File: config.mk
export PLATFORM = ihp-sg13g2
export DESIGN_NAME = rbm_sample_averager
export DESIGN_NICKNAME = d
export VERILOG_FILES = /design/src/rtl/rbm_sample_averager.sv
export SDC_FILE = /design/constraint.sdc
export NUM_CORES = 1
export LEC_CHECK = 0
export ABC_AREA = 1
export BUFFER_PORTS_ARGS = -buffer_cell sg13g2_buf_1
export CAP_MARGIN = 20
export CORE_ASPECT_RATIO = 1.5
export CORE_UTILIZATION = 45
export CTS_CLUSTER_DIAMETER = 200
export DETAILED_ROUTE_END_ITERATION = 10
export PLACE_DENSITY = 0.66
export SYNTH_ARGS = -nofsm -noshare
export SYNTH_HDL_FRONTEND = slang
export SYNTH_SLANG_ARGS = --single-unit
File: constraint.sdc
create_clock -name clock -period 5.3 [get_ports clock]
set_clock_uncertainty 0.05 [all_clocks]
set_input_delay 1.06 -clock clock [delete_from_list [all_inputs] [get_ports clock]]
set_output_delay 1.06 -clock clock [all_outputs]
set_load 0.005 [all_outputs]
File: src/rtl/rbm_sample_averager.sv
// Averages per-lane hidden-unit samples over 2**AVG_LOG2 accepted cycles and emits the packed mean.
// Define RBM_AVG_ROUND_EN to round half up instead of truncating.
module rbm_sample_averager #(
    parameter int out_dim          = 5,
    parameter int output_bitlength = 12,
    parameter int AVG_LOG2         = 4
) (
    input  logic                                 clock,
    input  logic                                 reset,
    input  logic                                 start,
    input  logic [out_dim*output_bitlength-1:0] sample_in,
    input  logic                                 sample_valid,
    output logic                                 busy,
    output logic                                 done,
    output logic                                 avg_valid,
    output logic [out_dim*output_bitlength-1:0] avg_out
);

    localparam int W     = output_bitlength;
    localparam int AW    = output_bitlength + AVG_LOG2;
    localparam int CW    = AVG_LOG2 + 1;
    localparam int OUT_W = out_dim * output_bitlength;
    localparam int N     = 1 << AVG_LOG2;

    // Handshake: a sample is consumed on any rising edge where state is ACCUM,
    // sample_valid=1 and start=0; start always wins and opens a fresh window.
    typedef enum logic [1:0] {
        S_IDLE  = 2'd0,
        S_ACCUM = 2'd1,
        S_DONE  = 2'd2
    } state_t;

    state_t            state_q, state_d;
    logic [CW-1:0]     count_q, count_d;
    logic [AW-1:0]     acc_q [out_dim];
    logic [AW-1:0]     acc_d [out_dim];
    logic [OUT_W-1:0]  avg_q, avg_d;
    logic              avg_valid_q, avg_valid_d;

    logic [AW-1:0]     acc_sum [out_dim];
    logic [OUT_W-1:0]  avg_next;

    always_comb begin
        // Mean is taken from the sum that already includes the current sample.
        avg_next = '0;
        for (int i = 0; i < out_dim; i++) begin
            acc_sum[i] = acc_q[i] + AW'(sample_in[i*W +: W]);
`ifdef RBM_AVG_ROUND_EN
            avg_next[i*W +: W] = W'((acc_sum[i] + AW'(N / 2)) >> AVG_LOG2);
`else
            avg_next[i*W +: W] = W'(acc_sum[i] >> AVG_LOG2);
`endif
        end
    end

    always_comb begin
        state_d     = state_q;
        count_d     = count_q;
        acc_d       = acc_q;
        avg_d       = avg_q;
        avg_valid_d = avg_valid_q;

        case (state_q)
            S_IDLE, S_DONE: begin
                if (start) begin
                    state_d     = S_ACCUM;
                    count_d     = '0;
                    avg_d       = '0;
                    avg_valid_d = 1'b0;
                    for (int i = 0; i < out_dim; i++) acc_d[i] = '0;
                end else begin
                    state_d = S_IDLE;
                end
            end
            S_ACCUM: begin
                if (start) begin
                    count_d     = '0;
                    avg_d       = '0;
                    avg_valid_d = 1'b0;
                    for (int i = 0; i < out_dim; i++) acc_d[i] = '0;
                end else if (sample_valid) begin
                    acc_d   = acc_sum;
                    count_d = count_q + CW'(1);
                    if (count_q == CW'(N - 1)) begin
                        state_d     = S_DONE;
                        avg_d       = avg_next;
                        avg_valid_d = 1'b1;
                    end
                end
            end
            default: state_d = S_IDLE;
        endcase
    end

    always_ff @(posedge clock) begin
        if (reset) begin
            state_q     <= S_IDLE;
            count_q     <= '0;
            avg_q       <= '0;
            avg_valid_q <= 1'b0;
            for (int i = 0; i < out_dim; i++) acc_q[i] <= '0;
        end else begin
            state_q     <= state_d;
            count_q     <= count_d;
            avg_q       <= avg_d;
            avg_valid_q <= avg_valid_d;
            for (int i = 0; i < out_dim; i++) acc_q[i] <= acc_d[i];
        end
    end

    assign busy      = (state_q == S_ACCUM);
    assign done      = (state_q == S_DONE);
    assign avg_valid = avg_valid_q;
    assign avg_out   = avg_q;

endmodule

==> impl_metrics.env, run 1 <==
export IMPL_post_cts_repair_setup_buffers=0
export IMPL_first_pass_grt_wire_length_mm=46.74
export IMPL_path_class="primary input to flop"
export IMPL_grt_antenna_before_repair=0
export IMPL_area_delta_synth_final_pct=23.23
export IMPL_clockRootBuffer="sg13g2_buf_8"
export IMPL_timing_critical_path_max_delay_family="buffers and inverters"
export IMPL_period_minus_slack_ns=2.525
export IMPL_timing_reg2reg_setup_slack_ns=3.12
export IMPL_dp_worst_setup_slack_ns=2.386
export IMPL_numPortBuffers=126
export IMPL_std_cell_rows=59
export IMPL_synth_compound_area_share_pct=21.97
export IMPL_grt_pass1_vias=7612
export IMPL_critical_path_most_common_cell="sg13g2_buf_1"
export IMPL_power_leakage_nw=999.6
export IMPL_cap_viol_max_count=0
export IMPL_critical_path_max_stage_delay_ns=0.22
export IMPL_num_nets_final=1453
export IMPL_multi_input_comb_area_um2=7005
export IMPL_nWellTaps=0
export IMPL_worst_setup_hold_path_clk_slew_ns=0.03
export IMPL_max_freq_mhz=396.1
export IMPL_drv_fanout=1
export IMPL_power_density_cell_area_nw_per_um2=174.5
export IMPL_wl_per_cell_um=20.88
export IMPL_hp_start="acc_q[49]$_SDFFE_PP0P_"
export IMPL_ctsHoldBuffers=0
export IMPL_max_slew_margin_rel_pct=83.65
export IMPL_numPlacedInstances=1338
export IMPL_worst_r2r_startpoint="state_q[0]$_SDFFE_PP0P_"
export IMPL_pin_count_of_the_biggest_net_entering_global_routing=17
export IMPL_hold_ws_ns=0.2624
export IMPL_wp_data_arrival_ns=2.71
export IMPL_fin_total_pwr_mw=3.264
export IMPL_drt_pass1_iterations=4
export IMPL_report_final_setup_viol=0
export IMPL_synth_avg_cell_area_um2=14.52
export IMPL_timing_critical_path_cells="buf_1, nor2_2, inv_1, o21ai_1, inv_1, buf_1, buf_1, buf_1, buf_1, buf_1, o21ai_1, a21oi_1"
export IMPL_fin_crit_sh_pct=47.64
export IMPL_path_max_fanout=8
export IMPL_worst_hold_path_endpoint="acc_q[49]$_SDFFE_PP0P_"
export IMPL_worstRegToRegCells=14
export IMPL_detail_route_iter0_violations=322
export IMPL_floorplan_die_height_um=259.9
export IMPL_place_detailed_hpwl_mm=23.34
export IMPL_status="complete, but fails checks"
export IMPL_cts_resized_gates=0
export IMPL_gp_routability_congestion=0.5139
export IMPL_synth_simple_area_share_pct=22.18
export IMPL_globalRouteTotalUtil_pct=8.235
export IMPL_rr_endpoint="avg_out[25]$_SDFFE_PP0P_"
export IMPL_final_seq_area_um2=7250
export IMPL_holdCritPathClass="flop to flop"
export IMPL_worst_path_buf_inv=8
export IMPL_route_final_wire_length_mm=29.21
export IMPL_timing_worst_slew_pin_value_ns=0.4099
export IMPL_antenna_cells=0
export IMPL_netlist_area_um2=15180
export IMPL_yosysWarnings=1
export IMPL_maxSlewViolCount=0
export IMPL_die_area_um2=48070
export IMPL_ant_nets=0
export IMPL_grt_ovfl_total=0
export IMPL_cts_sinks=148
export IMPL_irDropWorstVdd_mv=1.634
export IMPL_combinational_family_with_the_most_area_after_synthesis="simple AND/OR/NAND/NOR gates"
export IMPL_share_of_the_yosys_chip_area_belonging_to_registers_pct=47.77
export IMPL_final_setup_tns_ns=0
export IMPL_violations_in_the_final_reports="max-fanout violations"
export IMPL_cp_data_required_time_ns=5.49
export IMPL_htree_num_levels=5
export IMPL_detail_route_drc_violations=0
export IMPL_ioPinCount=127
export IMPL_hold_viol_final=0
export IMPL_num_fill_cells=1909
export IMPL_min_path_cells=2
export IMPL_die_width_um=185.0
export IMPL_ys_ff_latch=148
export IMPL_layout_cells_non_filler=1399
export IMPL_fp_coreArea_um2=33290
export IMPL_tritoncts="done"
export IMPL_initial_cell_density_of_the_core_pct=45.59
export IMPL_synth_mux_area_fraction_pct=0
export IMPL_setup_slack_ns=2.775
export IMPL_endpoint_kind="flop"
export IMPL_setup_worst_path_start_class="primary input"
export IMPL_rsz0062_at_grt="false"
export IMPL_detailroute_via_count=7629
export IMPL_synthCells=1045
export IMPL_cts_buffers_inserted=49
export IMPL_worstSkewPairLatency_ns=0.37
export IMPL_avgViaCountPerCell=5.453
export IMPL_max_clock_path_buffers=3
export IMPL_synth_xor_area_share_pct=2.008
export IMPL_timing_critical_path_slowest_stage_cell="sg13g2_inv_1"
export IMPL_drive_above_1_share_pct=6.648
export IMPL_synth_cell_types=30
synth_stat cells (all sizes together):
library cell	instances	share of area (%)
a21oi	183	11
nor3	4	0.24
xor2	17	1.6
nand2b	27	1.8
a21o	4	0.33
buf	53	3.7
dfrbpq	148	48
inv	66	2.4
nand3b	16	1.3
nor2	55	2.7
nor2b	17	1.0
nand2	179	9.4
a221oi	2	0.19
xnor2	4	0.38
nand3	71	4.2
o21ai	171	10
tiehi	1	0.048
or2	17	1.0
and3	1	0.084
nand4	4	0.29
and2	1	0.060
a22oi	4	0.29
flip-flops by register name, summed over array words and instances, names as in the netlist:
name / cells
acc_q: 80
avg_out: 60
avg_valid: 1
count_q: 5
state_q: 2
power by group:
group / internal [mW] / total (mW) / switching [mW]
Combinational: 0.113 / 0.310 / 0.197
Clock: 0.901 / 1.29 / 0.391
Sequential: 1.62 / 1.66 / 0.0360
Total: 2.64 / 3.26 / 0.625
area by class of cell:
cell class / count / area share (%)
tie: 148 / 5.743
clock buffer: 49 / 8.042
timing repair buffer: 199 / 7.722
multi-input combinational: 777 / 37.46
inverter: 66 / 1.921
clock inverter: 12 / 0.3492
sequential: 148 / 38.77
kinds of logic (layout without fill, tap and decap cells):
group | Yosys count | count (layout)
AND/OR/NAND/NOR | 392 | 392
XOR/XNOR | 21 | 21
AO/OA/AOI/OAI | 364 | 364
flip-flops | 148 | 148
buffers and inverters | 119 | 326
other | 1 | 148
placed cells by master, fill, tap and decap left out, drive strengths merged:
cell type	synthesis	routed
a21o	4	4
a21oi	183	183
a221oi	2	2
a22oi	4	4
and2	1	1
and3	1	1
buf	53	248
dfrbpq	148	148
inv	66	78
nand2	179	179
nand2b	27	27
nand3	71	71
nand3b	16	16
nand4	4	4
nor2	55	55
nor2b	17	17
nor3	4	4
o21ai	171	171
or2	17	17
tiehi	1	148
xnor2	4	4
xor2	17	17
how the worst max path moves through the flow:
stage / startpoint / endpoint / cells past startpoint
after floorplan: sample_in[36] / acc_q[31]$_SDFFE_PP0P_ / 20
final: start / avg_out[25]$_SDFFE_PP0P_ / 12
after detailed placement: start / avg_out[25]$_SDFFE_PP0P_ / 12
after CTS: start / avg_out[25]$_SDFFE_PP0P_ / 12
after global routing: start / avg_out[25]$_SDFFE_PP0P_ / 12
after global placement: sample_in[48] / avg_out[59]$_SDFFE_PP0P_ / 19
worst register-to-register path, stage delays in order, from the launching register on:
cell and delay, ns:
sg13g2_dfrbpq_1 0.18, sg13g2_inv_1 0.05, sg13g2_nor2_1 0.14, sg13g2_inv_1 0.09, sg13g2_nor2_2 0.17, sg13g2_inv_1 0.22
sg13g2_o21ai_1 0.17, sg13g2_inv_1 0.15, sg13g2_buf_1 0.14, sg13g2_buf_1 0.12, sg13g2_buf_1 0.13, sg13g2_buf_1 0.15
sg13g2_buf_1 0.15, sg13g2_o21ai_1 0.11, sg13g2_a21oi_1 0.05
through the flow:
stage	util [%]	cell area [um2]
global placement	51.46	17130
finish	56.18	18700
floorplan	-	16240
detailed placement	51.46	17130
CTS	56.18	18700
global route	56.18	18700
metal layers:
layer | GRT usage [%] | vias up | share of wire, % | routed length [um]
Metal1 | - | 4232 | - | -
Metal5 | 0 | - | 0.041 | 12
Metal3 | 12.66 | 68 | 43 | 12490
Metal2 | 20.95 | 3325 | 56 | 16390
Metal4 | 0.05423 | 4 | 1.1 | 326
Power figures use the tool's default switching activity.
==> run 2: changes to the inputs <==
ABC_AREA = 0   (was 1)
PLACE_DENSITY = 0.65   (was 0.66)
clock period = 2.4 ns   (was 5.3 ns; I/O delays follow)
==> impl_metrics.env, run 2 <==
export IMPL_detail_route_drc_violations=0
export IMPL_setup_worst_path_start_class="flop"
export IMPL_power_leakage_nw=1114
export IMPL_synth_most_common_cell="sg13g2_nor2_1"
export IMPL_fp_coreArea_um2=37120
export IMPL_ctsHoldBuffers=0
export IMPL_share_of_the_yosys_chip_area_belonging_to_registers_pct=42.52
export IMPL_status="complete, but fails checks"
export IMPL_metal2Wirelength_mm=19.41
export IMPL_multi_input_comb_area_um2=8856
export IMPL_path_class="flop to flop"
export IMPL_metal3_length_mm=15.26
export IMPL_detail_route_iter0_violations=431
export IMPL_hold_ws_ns=0.2287
export IMPL_std_cell_rows=62
export IMPL_globalRouteTotalUtil_pct=9.160
export IMPL_nWellTaps=0
export IMPL_drive_above_1_share_pct=3.916
export IMPL_netlist_area_um2=17060
export IMPL_cts_sinks=148
export IMPL_wl_metal4_mm=1.024
export IMPL_synth_largest_area_cell="sg13g2_dfrbpq_1"
export IMPL_synthTopCellsByArea="sg13g2_dfrbpq_1, sg13g2_nor2_1, sg13g2_o21ai_1, sg13g2_a21oi_1, sg13g2_xnor2_1"
export IMPL_drv_fanout=1
export IMPL_final_core_area_utilization_pct=55.56
export IMPL_grt_pass1_vias=8837
export IMPL_path_max_fanout=5
export IMPL_timing_worst_slew_pin_value_ns=0.3818
export IMPL_die_area_um2=53030
export IMPL_antenna_cells=0
export IMPL_gp_routability_congestion=0.4987
export IMPL_final_seq_area_um2=7250
export IMPL_area_delta_synth_final_pct=20.94
export IMPL_max_slew_margin_rel_pct=84.77
export IMPL_endpoint_kind="flop"
export IMPL_yosys_most_used_dff="sg13g2_dfrbpq_1"
export IMPL_pin_count_of_the_biggest_net_entering_global_routing=17
export IMPL_ant_nets=0
export IMPL_fin_crit_sh_pct=85.78
export IMPL_setup_slack_ns=0.3412
export IMPL_worst_setup_hold_path_clk_slew_ns=0.03
export IMPL_period_minus_slack_ns=2.059
export IMPL_violations_in_the_final_reports="max-fanout violations"
export IMPL_yosysTopAreaCellShare_pct=42.52
export IMPL_numPortBuffers=126
export IMPL_drt_pass1_iterations=5
export IMPL_detailroute_via_count=8832
export IMPL_final_cell_mix="sg13g2_buf_1, sg13g2_nor2_1, sg13g2_dfrbpq_1, sg13g2_tiehi, sg13g2_nand2_1"
export IMPL_htree_num_levels=5
export IMPL_synth_cell_types=31
export IMPL_synthCells=1197
export IMPL_power_density_cell_area_nw_per_um2=328.2
export IMPL_top_layer="Metal5"
export IMPL_route_final_wire_length_mm=35.71
export IMPL_finalInstanceArea_um2=20630
export IMPL_numPlacedInstances=1471
export IMPL_irDropWorstVdd_mv=4.550
export IMPL_ioPinCount=127
export IMPL_wp_data_arrival_ns=2.26
export IMPL_grt_ovfl_total=0
export IMPL_post_cts_repair_setup_buffers=0
export IMPL_cap_viol_max_count=0
export IMPL_die_width_um=194.0
export IMPL_cp_data_required_time_ns=2.60
export IMPL_ys_ff_latch=148
export IMPL_netlist_top_cells_count="sg13g2_nor2_1, sg13g2_dfrbpq_1, sg13g2_nand2_1, sg13g2_o21ai_1, sg13g2_a21oi_1"
export IMPL_postPlaceCellArea_um2=19060
export IMPL_final_common_cell="sg13g2_buf_1"
export IMPL_clockRootBuffer="sg13g2_buf_8"
export IMPL_maxSlewViolCount=0
export IMPL_regMostFlops="acc_q"
export IMPL_grt_antenna_before_repair=0
export IMPL_hold_viol_final=0
export IMPL_rsz0062_at_grt="false"
export IMPL_wl_per_cell_um=23.31
export IMPL_num_fill_cells=2164
export IMPL_dp_worst_setup_slack_ns=-0.01397
export IMPL_holdCritPathClass="flop to flop"
export IMPL_max_clock_path_buffers=3
export IMPL_place_detailed_hpwl_mm=28.04
export IMPL_layout_cells_non_filler=1532
export IMPL_synth_avg_cell_area_um2=14.25
export IMPL_num_nets_final=1586
export IMPL_max_freq_mhz=485.7
export IMPL_worstSkewPairLatency_ns=0.37
export IMPL_cts_resized_gates=0
export IMPL_floorplan_die_height_um=273.4
export IMPL_report_final_setup_viol=0
export IMPL_first_pass_grt_wire_length_mm=56.46
export IMPL_tritoncts="done"
export IMPL_cts_buffers_inserted=49
export IMPL_yosysWarnings=1
export IMPL_initial_cell_density_of_the_core_pct=45.94
export IMPL_avgViaCountPerCell=5.765
export IMPL_flip_flop_count_of_the_largest_register_all_copies_and_words_added=80
run 2: changes by cell type after synthesis, sizes merged, moves of 24 or more:
cell | previous run | this run
nand3 | 71 | 40
nand2 | 179 | 111
a22oi | 4 | 66
a21oi | 183 | 105
inv | 66 | 42
xor2 | 17 | 42
xnor2 | 4 | 62
buf | 53 | 98
o21ai | 171 | 108
a21o | 4 | 31
nor2 | 55 | 152
nor3 | 4 | 51
run 2: logic make-up after synthesis:
| logic type | after synthesis | share of synthesized area [%] |
|---|---|---|
| compound gates | 321 | 18.90 |
| xor+xnor | 104 | 8.852 |
| buf+inv | 140 | 5.522 |
| flops | 148 | 42.52 |
| mux | 3 | 0.3192 |
| other cells | 1 | 0.04256 |
| simple gates | 480 | 23.84 |
run 2: layout make-up:
| class | instances | share of cell area (%) |
|---|---|---|
| Sequential cell | 148 | 35.15 |
| Timing Repair Buffer | 225 | 7.987 |
| Multi-Input combinational cell | 908 | 42.94 |
| Clock buffer | 49 | 7.292 |
| Inverter | 42 | 1.108 |
| Clock inverter | 12 | 0.3167 |
| Tie cell | 148 | 5.208 |
run 2: per-stage QoR:
step | setup TNS, ns | power [mW]
after floorplan | 0 | 3.755
after global placement | 0 | 3.893
after detailed placement | -0.02436 | 3.901
after CTS | 0 | 6.796
after global routing | 0 | 6.978
final | 0 | 6.769
run 2: critical path, stage by stage (launching register included):
cell	delay, ns
sg13g2_dfrbpq_1	0.20
sg13g2_a22oi_1	0.12
sg13g2_nor2_1	0.08
sg13g2_a221oi_1	0.24
sg13g2_a221oi_1	0.15
sg13g2_nor4_1	0.19
sg13g2_buf_1	0.14
sg13g2_nor3_2	0.06
sg13g2_o21ai_1	0.21
sg13g2_o21ai_1	0.22
sg13g2_nand2_1	0.10
sg13g2_xor2_1	0.12
sg13g2_o21ai_1	0.06
run 2: power by group:
group          internal, mW  switching, mW  total, mW
Clock                  1.99          0.899       2.89
Combinational         0.157          0.301      0.458
Sequential             3.39         0.0263       3.42
run 2: per-layer routing:
metal / GRT usage (%) / vias up
Metal1: - / 4740
Metal2: 23.36 / 3913
Metal3: 14.09 / 175
Metal4: 0.05793 / 4
Metal5: 0 / -
run 2: path summary, 6_finish.rpt:
kind | startpoint | slack (ns) | endpoint | depth (start not counted)
max reg2reg | acc_q[65]$_SDFFE_PP0P_ | 0.34 | avg_out[11]$_SDFFE_PP0P_ | 12
max | acc_q[65]$_SDFFE_PP0P_ | 0.34 | avg_out[11]$_SDFFE_PP0P_ | 12
min | avg_out[22]$_SDFFE_PP0P_ | 0.23 | avg_out[22]$_SDFFE_PP0P_ | 2
min reg2reg | avg_out[22]$_SDFFE_PP0P_ | 0.23 | avg_out[22]$_SDFFE_PP0P_ | 2
==> run 3: changes to the inputs <==
PLACE_DENSITY = 0.7   (was 0.65)
==> impl_metrics.env, run 3 (synthesis results as in run 2) <==
export IMPL_htree_num_levels=5
export IMPL_numPortBuffers=126
export IMPL_num_nets_final=1583
export IMPL_detail_route_drc_violations=0
export IMPL_top_layer="Metal5"
export IMPL_floorplan_die_height_um=273.4
export IMPL_fp_coreArea_um2=37120
export IMPL_route_final_wire_length_mm=35.90
export IMPL_ctsHoldBuffers=0
export IMPL_pin_count_of_the_biggest_net_entering_global_routing=17
export IMPL_numPlacedInstances=1468
export IMPL_final_common_cell="sg13g2_buf_1"
export IMPL_grt_pass1_vias=8725
export IMPL_cts_sinks=148
export IMPL_switching_share_pct=18.21
export IMPL_ioPinCount=127
export IMPL_die_area_um2=53030
export IMPL_clockRootBuffer="sg13g2_buf_8"
export IMPL_worst_setup_hold_path_clk_slew_ns=0.03
export IMPL_postPlaceCellArea_um2=19030
export IMPL_drive_above_1_share_pct=4.120
export IMPL_p_clk_share_pct=42.8
export IMPL_timing_worst_slew_pin_value_ns=0.3539
export IMPL_violations_in_the_final_reports="max-fanout violations"
export IMPL_drt_pass1_iterations=5
export IMPL_place_detailed_hpwl_mm=28.09
export IMPL_final_cell_mix="sg13g2_buf_1, sg13g2_nor2_1, sg13g2_dfrbpq_1, sg13g2_tiehi, sg13g2_nand2_1"
export IMPL_endpoint_kind="flop"
export IMPL_finalInstanceArea_um2=20600
export IMPL_cts_buffers_inserted=49
export IMPL_cp_data_required_time_ns=2.60
export IMPL_die_width_um=194.0
export IMPL_power_density_cell_area_nw_per_um2=328.9
export IMPL_cts_resized_gates=0
export IMPL_metal2Wirelength_mm=19.30
export IMPL_setup_worst_path_start_class="flop"
export IMPL_avgViaCountPerCell=5.802
export IMPL_power_leakage_nw=1120
export IMPL_max_freq_mhz=468.7
export IMPL_grt_antenna_before_repair=0
export IMPL_metal3_length_mm=15.28
export IMPL_nWellTaps=0
export IMPL_detail_route_iter0_violations=499
export IMPL_wp_data_arrival_ns=2.33
export IMPL_seq_power_share_pct=50.5
export IMPL_wl_per_cell_um=23.48
export IMPL_detailroute_via_count=8871
export IMPL_fin_crit_sh_pct=88.91
export IMPL_irDropWorstVdd_mv=7.497
export IMPL_cap_viol_max_count=0
export IMPL_drv_fanout=1
export IMPL_gp_routability_congestion=0.4931
export IMPL_tritoncts="done"
export IMPL_grt_ovfl_total=0
export IMPL_initial_cell_density_of_the_core_pct=45.94
export IMPL_pwr_share_comb_pct=6.8
export IMPL_maxSlewViolCount=0
export IMPL_max_clock_path_buffers=3
export IMPL_path_max_fanout=6
export IMPL_area_delta_synth_final_pct=20.81
export IMPL_layout_cells_non_filler=1529
export IMPL_first_pass_grt_wire_length_mm=56.09
export IMPL_status="complete, but fails checks"
export IMPL_internal_power_mw=5.542
export IMPL_rsz0062_at_grt="false"
export IMPL_post_cts_repair_setup_buffers=0
export IMPL_holdCritPathClass="flop to flop"
export IMPL_path_class="flop to flop"
export IMPL_regMostFlops="acc_q"
export IMPL_antenna_cells=0
export IMPL_worstSkewPairLatency_ns=0.38
export IMPL_ant_nets=0
export IMPL_hold_viol_final=0
export IMPL_period_minus_slack_ns=2.134
export IMPL_p_switching_mw=1.234
export IMPL_wl_metal4_mm=1.305
export IMPL_globalRouteTotalUtil_pct=9.088
export IMPL_std_cell_rows=62
export IMPL_report_final_setup_viol=0
export IMPL_max_slew_margin_rel_pct=85.88
export IMPL_flip_flop_count_of_the_largest_register_all_copies_and_words_added=80
-- run 3: layout make-up --
type | count | area (um2)
Timing Repair Buffer | 222 | 1626
Clock inverter | 12 | 65.32
Clock buffer | 49 | 1504
Fill cell | 2147 | 16520
Sequential cell | 148 | 7250
Inverter | 42 | 228.6
Multi-Input combinational cell | 908 | 8856
Tie cell | 148 | 1074
-- run 3: critical path: stages, from the launching register on --
cell,delay [ns]
sg13g2_dfrbpq_1,0.21
sg13g2_a21o_1,0.13
sg13g2_a21oi_2,0.10
sg13g2_o21ai_1,0.10
sg13g2_a221oi_1,0.16
sg13g2_buf_1,0.15
sg13g2_a21oi_2,0.08
sg13g2_a221oi_1,0.30
sg13g2_nor3_1,0.13
sg13g2_nor3_2,0.23
sg13g2_buf_1,0.15
sg13g2_nor4_1,0.05
sg13g2_a21oi_1,0.08
sg13g2_a21oi_1,0.08
-- run 3: routing by layer --
metal	GRT usage [%]	up-vias
Metal3	13.91	213
Metal5	0	-
Metal4	0.2069	4
Metal1	-	4725
Metal2	23.12	3929
-- run 3: worst paths after layout --
check | from | to | slack [ns] | cells after the start
max | acc_q[0]$_SDFFE_PP0P_ | acc_q[14]$_SDFFE_PP0P_ | 0.27 | 13
min | avg_out[46]$_SDFFE_PP0P_ | avg_out[46]$_SDFFE_PP0P_ | 0.23 | 2
max reg2reg | acc_q[0]$_SDFFE_PP0P_ | acc_q[14]$_SDFFE_PP0P_ | 0.27 | 13
min reg2reg | avg_out[46]$_SDFFE_PP0P_ | avg_out[46]$_SDFFE_PP0P_ | 0.23 | 2
-- run 3: through the flow --
| step | total power, mW | TNS, ns | hold WS, ns | setup slack (ns) | util [%] |
|---|---|---|---|---|---|
| 2_1_floorplan | 3.755 | 0 | 0.2199 | 0.2133 | - |
| 3_3_place_gp | 3.893 | -0.01355 | 0.2200 | -0.01312 | 51.28 |
| 3_5_place_dp | 3.900 | -0.2990 | 0.2256 | -0.07173 | 51.28 |
| 4_1_cts | 6.800 | 0 | 0.2322 | 0.2877 | 55.50 |
| 5_1_grt | 6.996 | 0 | 0.2450 | 0.09030 | 55.50 |
| 6_report | 6.778 | 0 | 0.2269 | 0.2662 | 55.50 |
-- run 3: power by group through the flow --
stage                     sequential [mW]  clock, mW  combinational (mW)
final                                3.42       2.90               0.459
after global routing                 3.42       3.06               0.517
after CTS                            3.42       2.92               0.456
after detailed placement             3.45          0               0.452
after global placement               3.45          0               0.446
after floorplan                      3.44          0               0.319
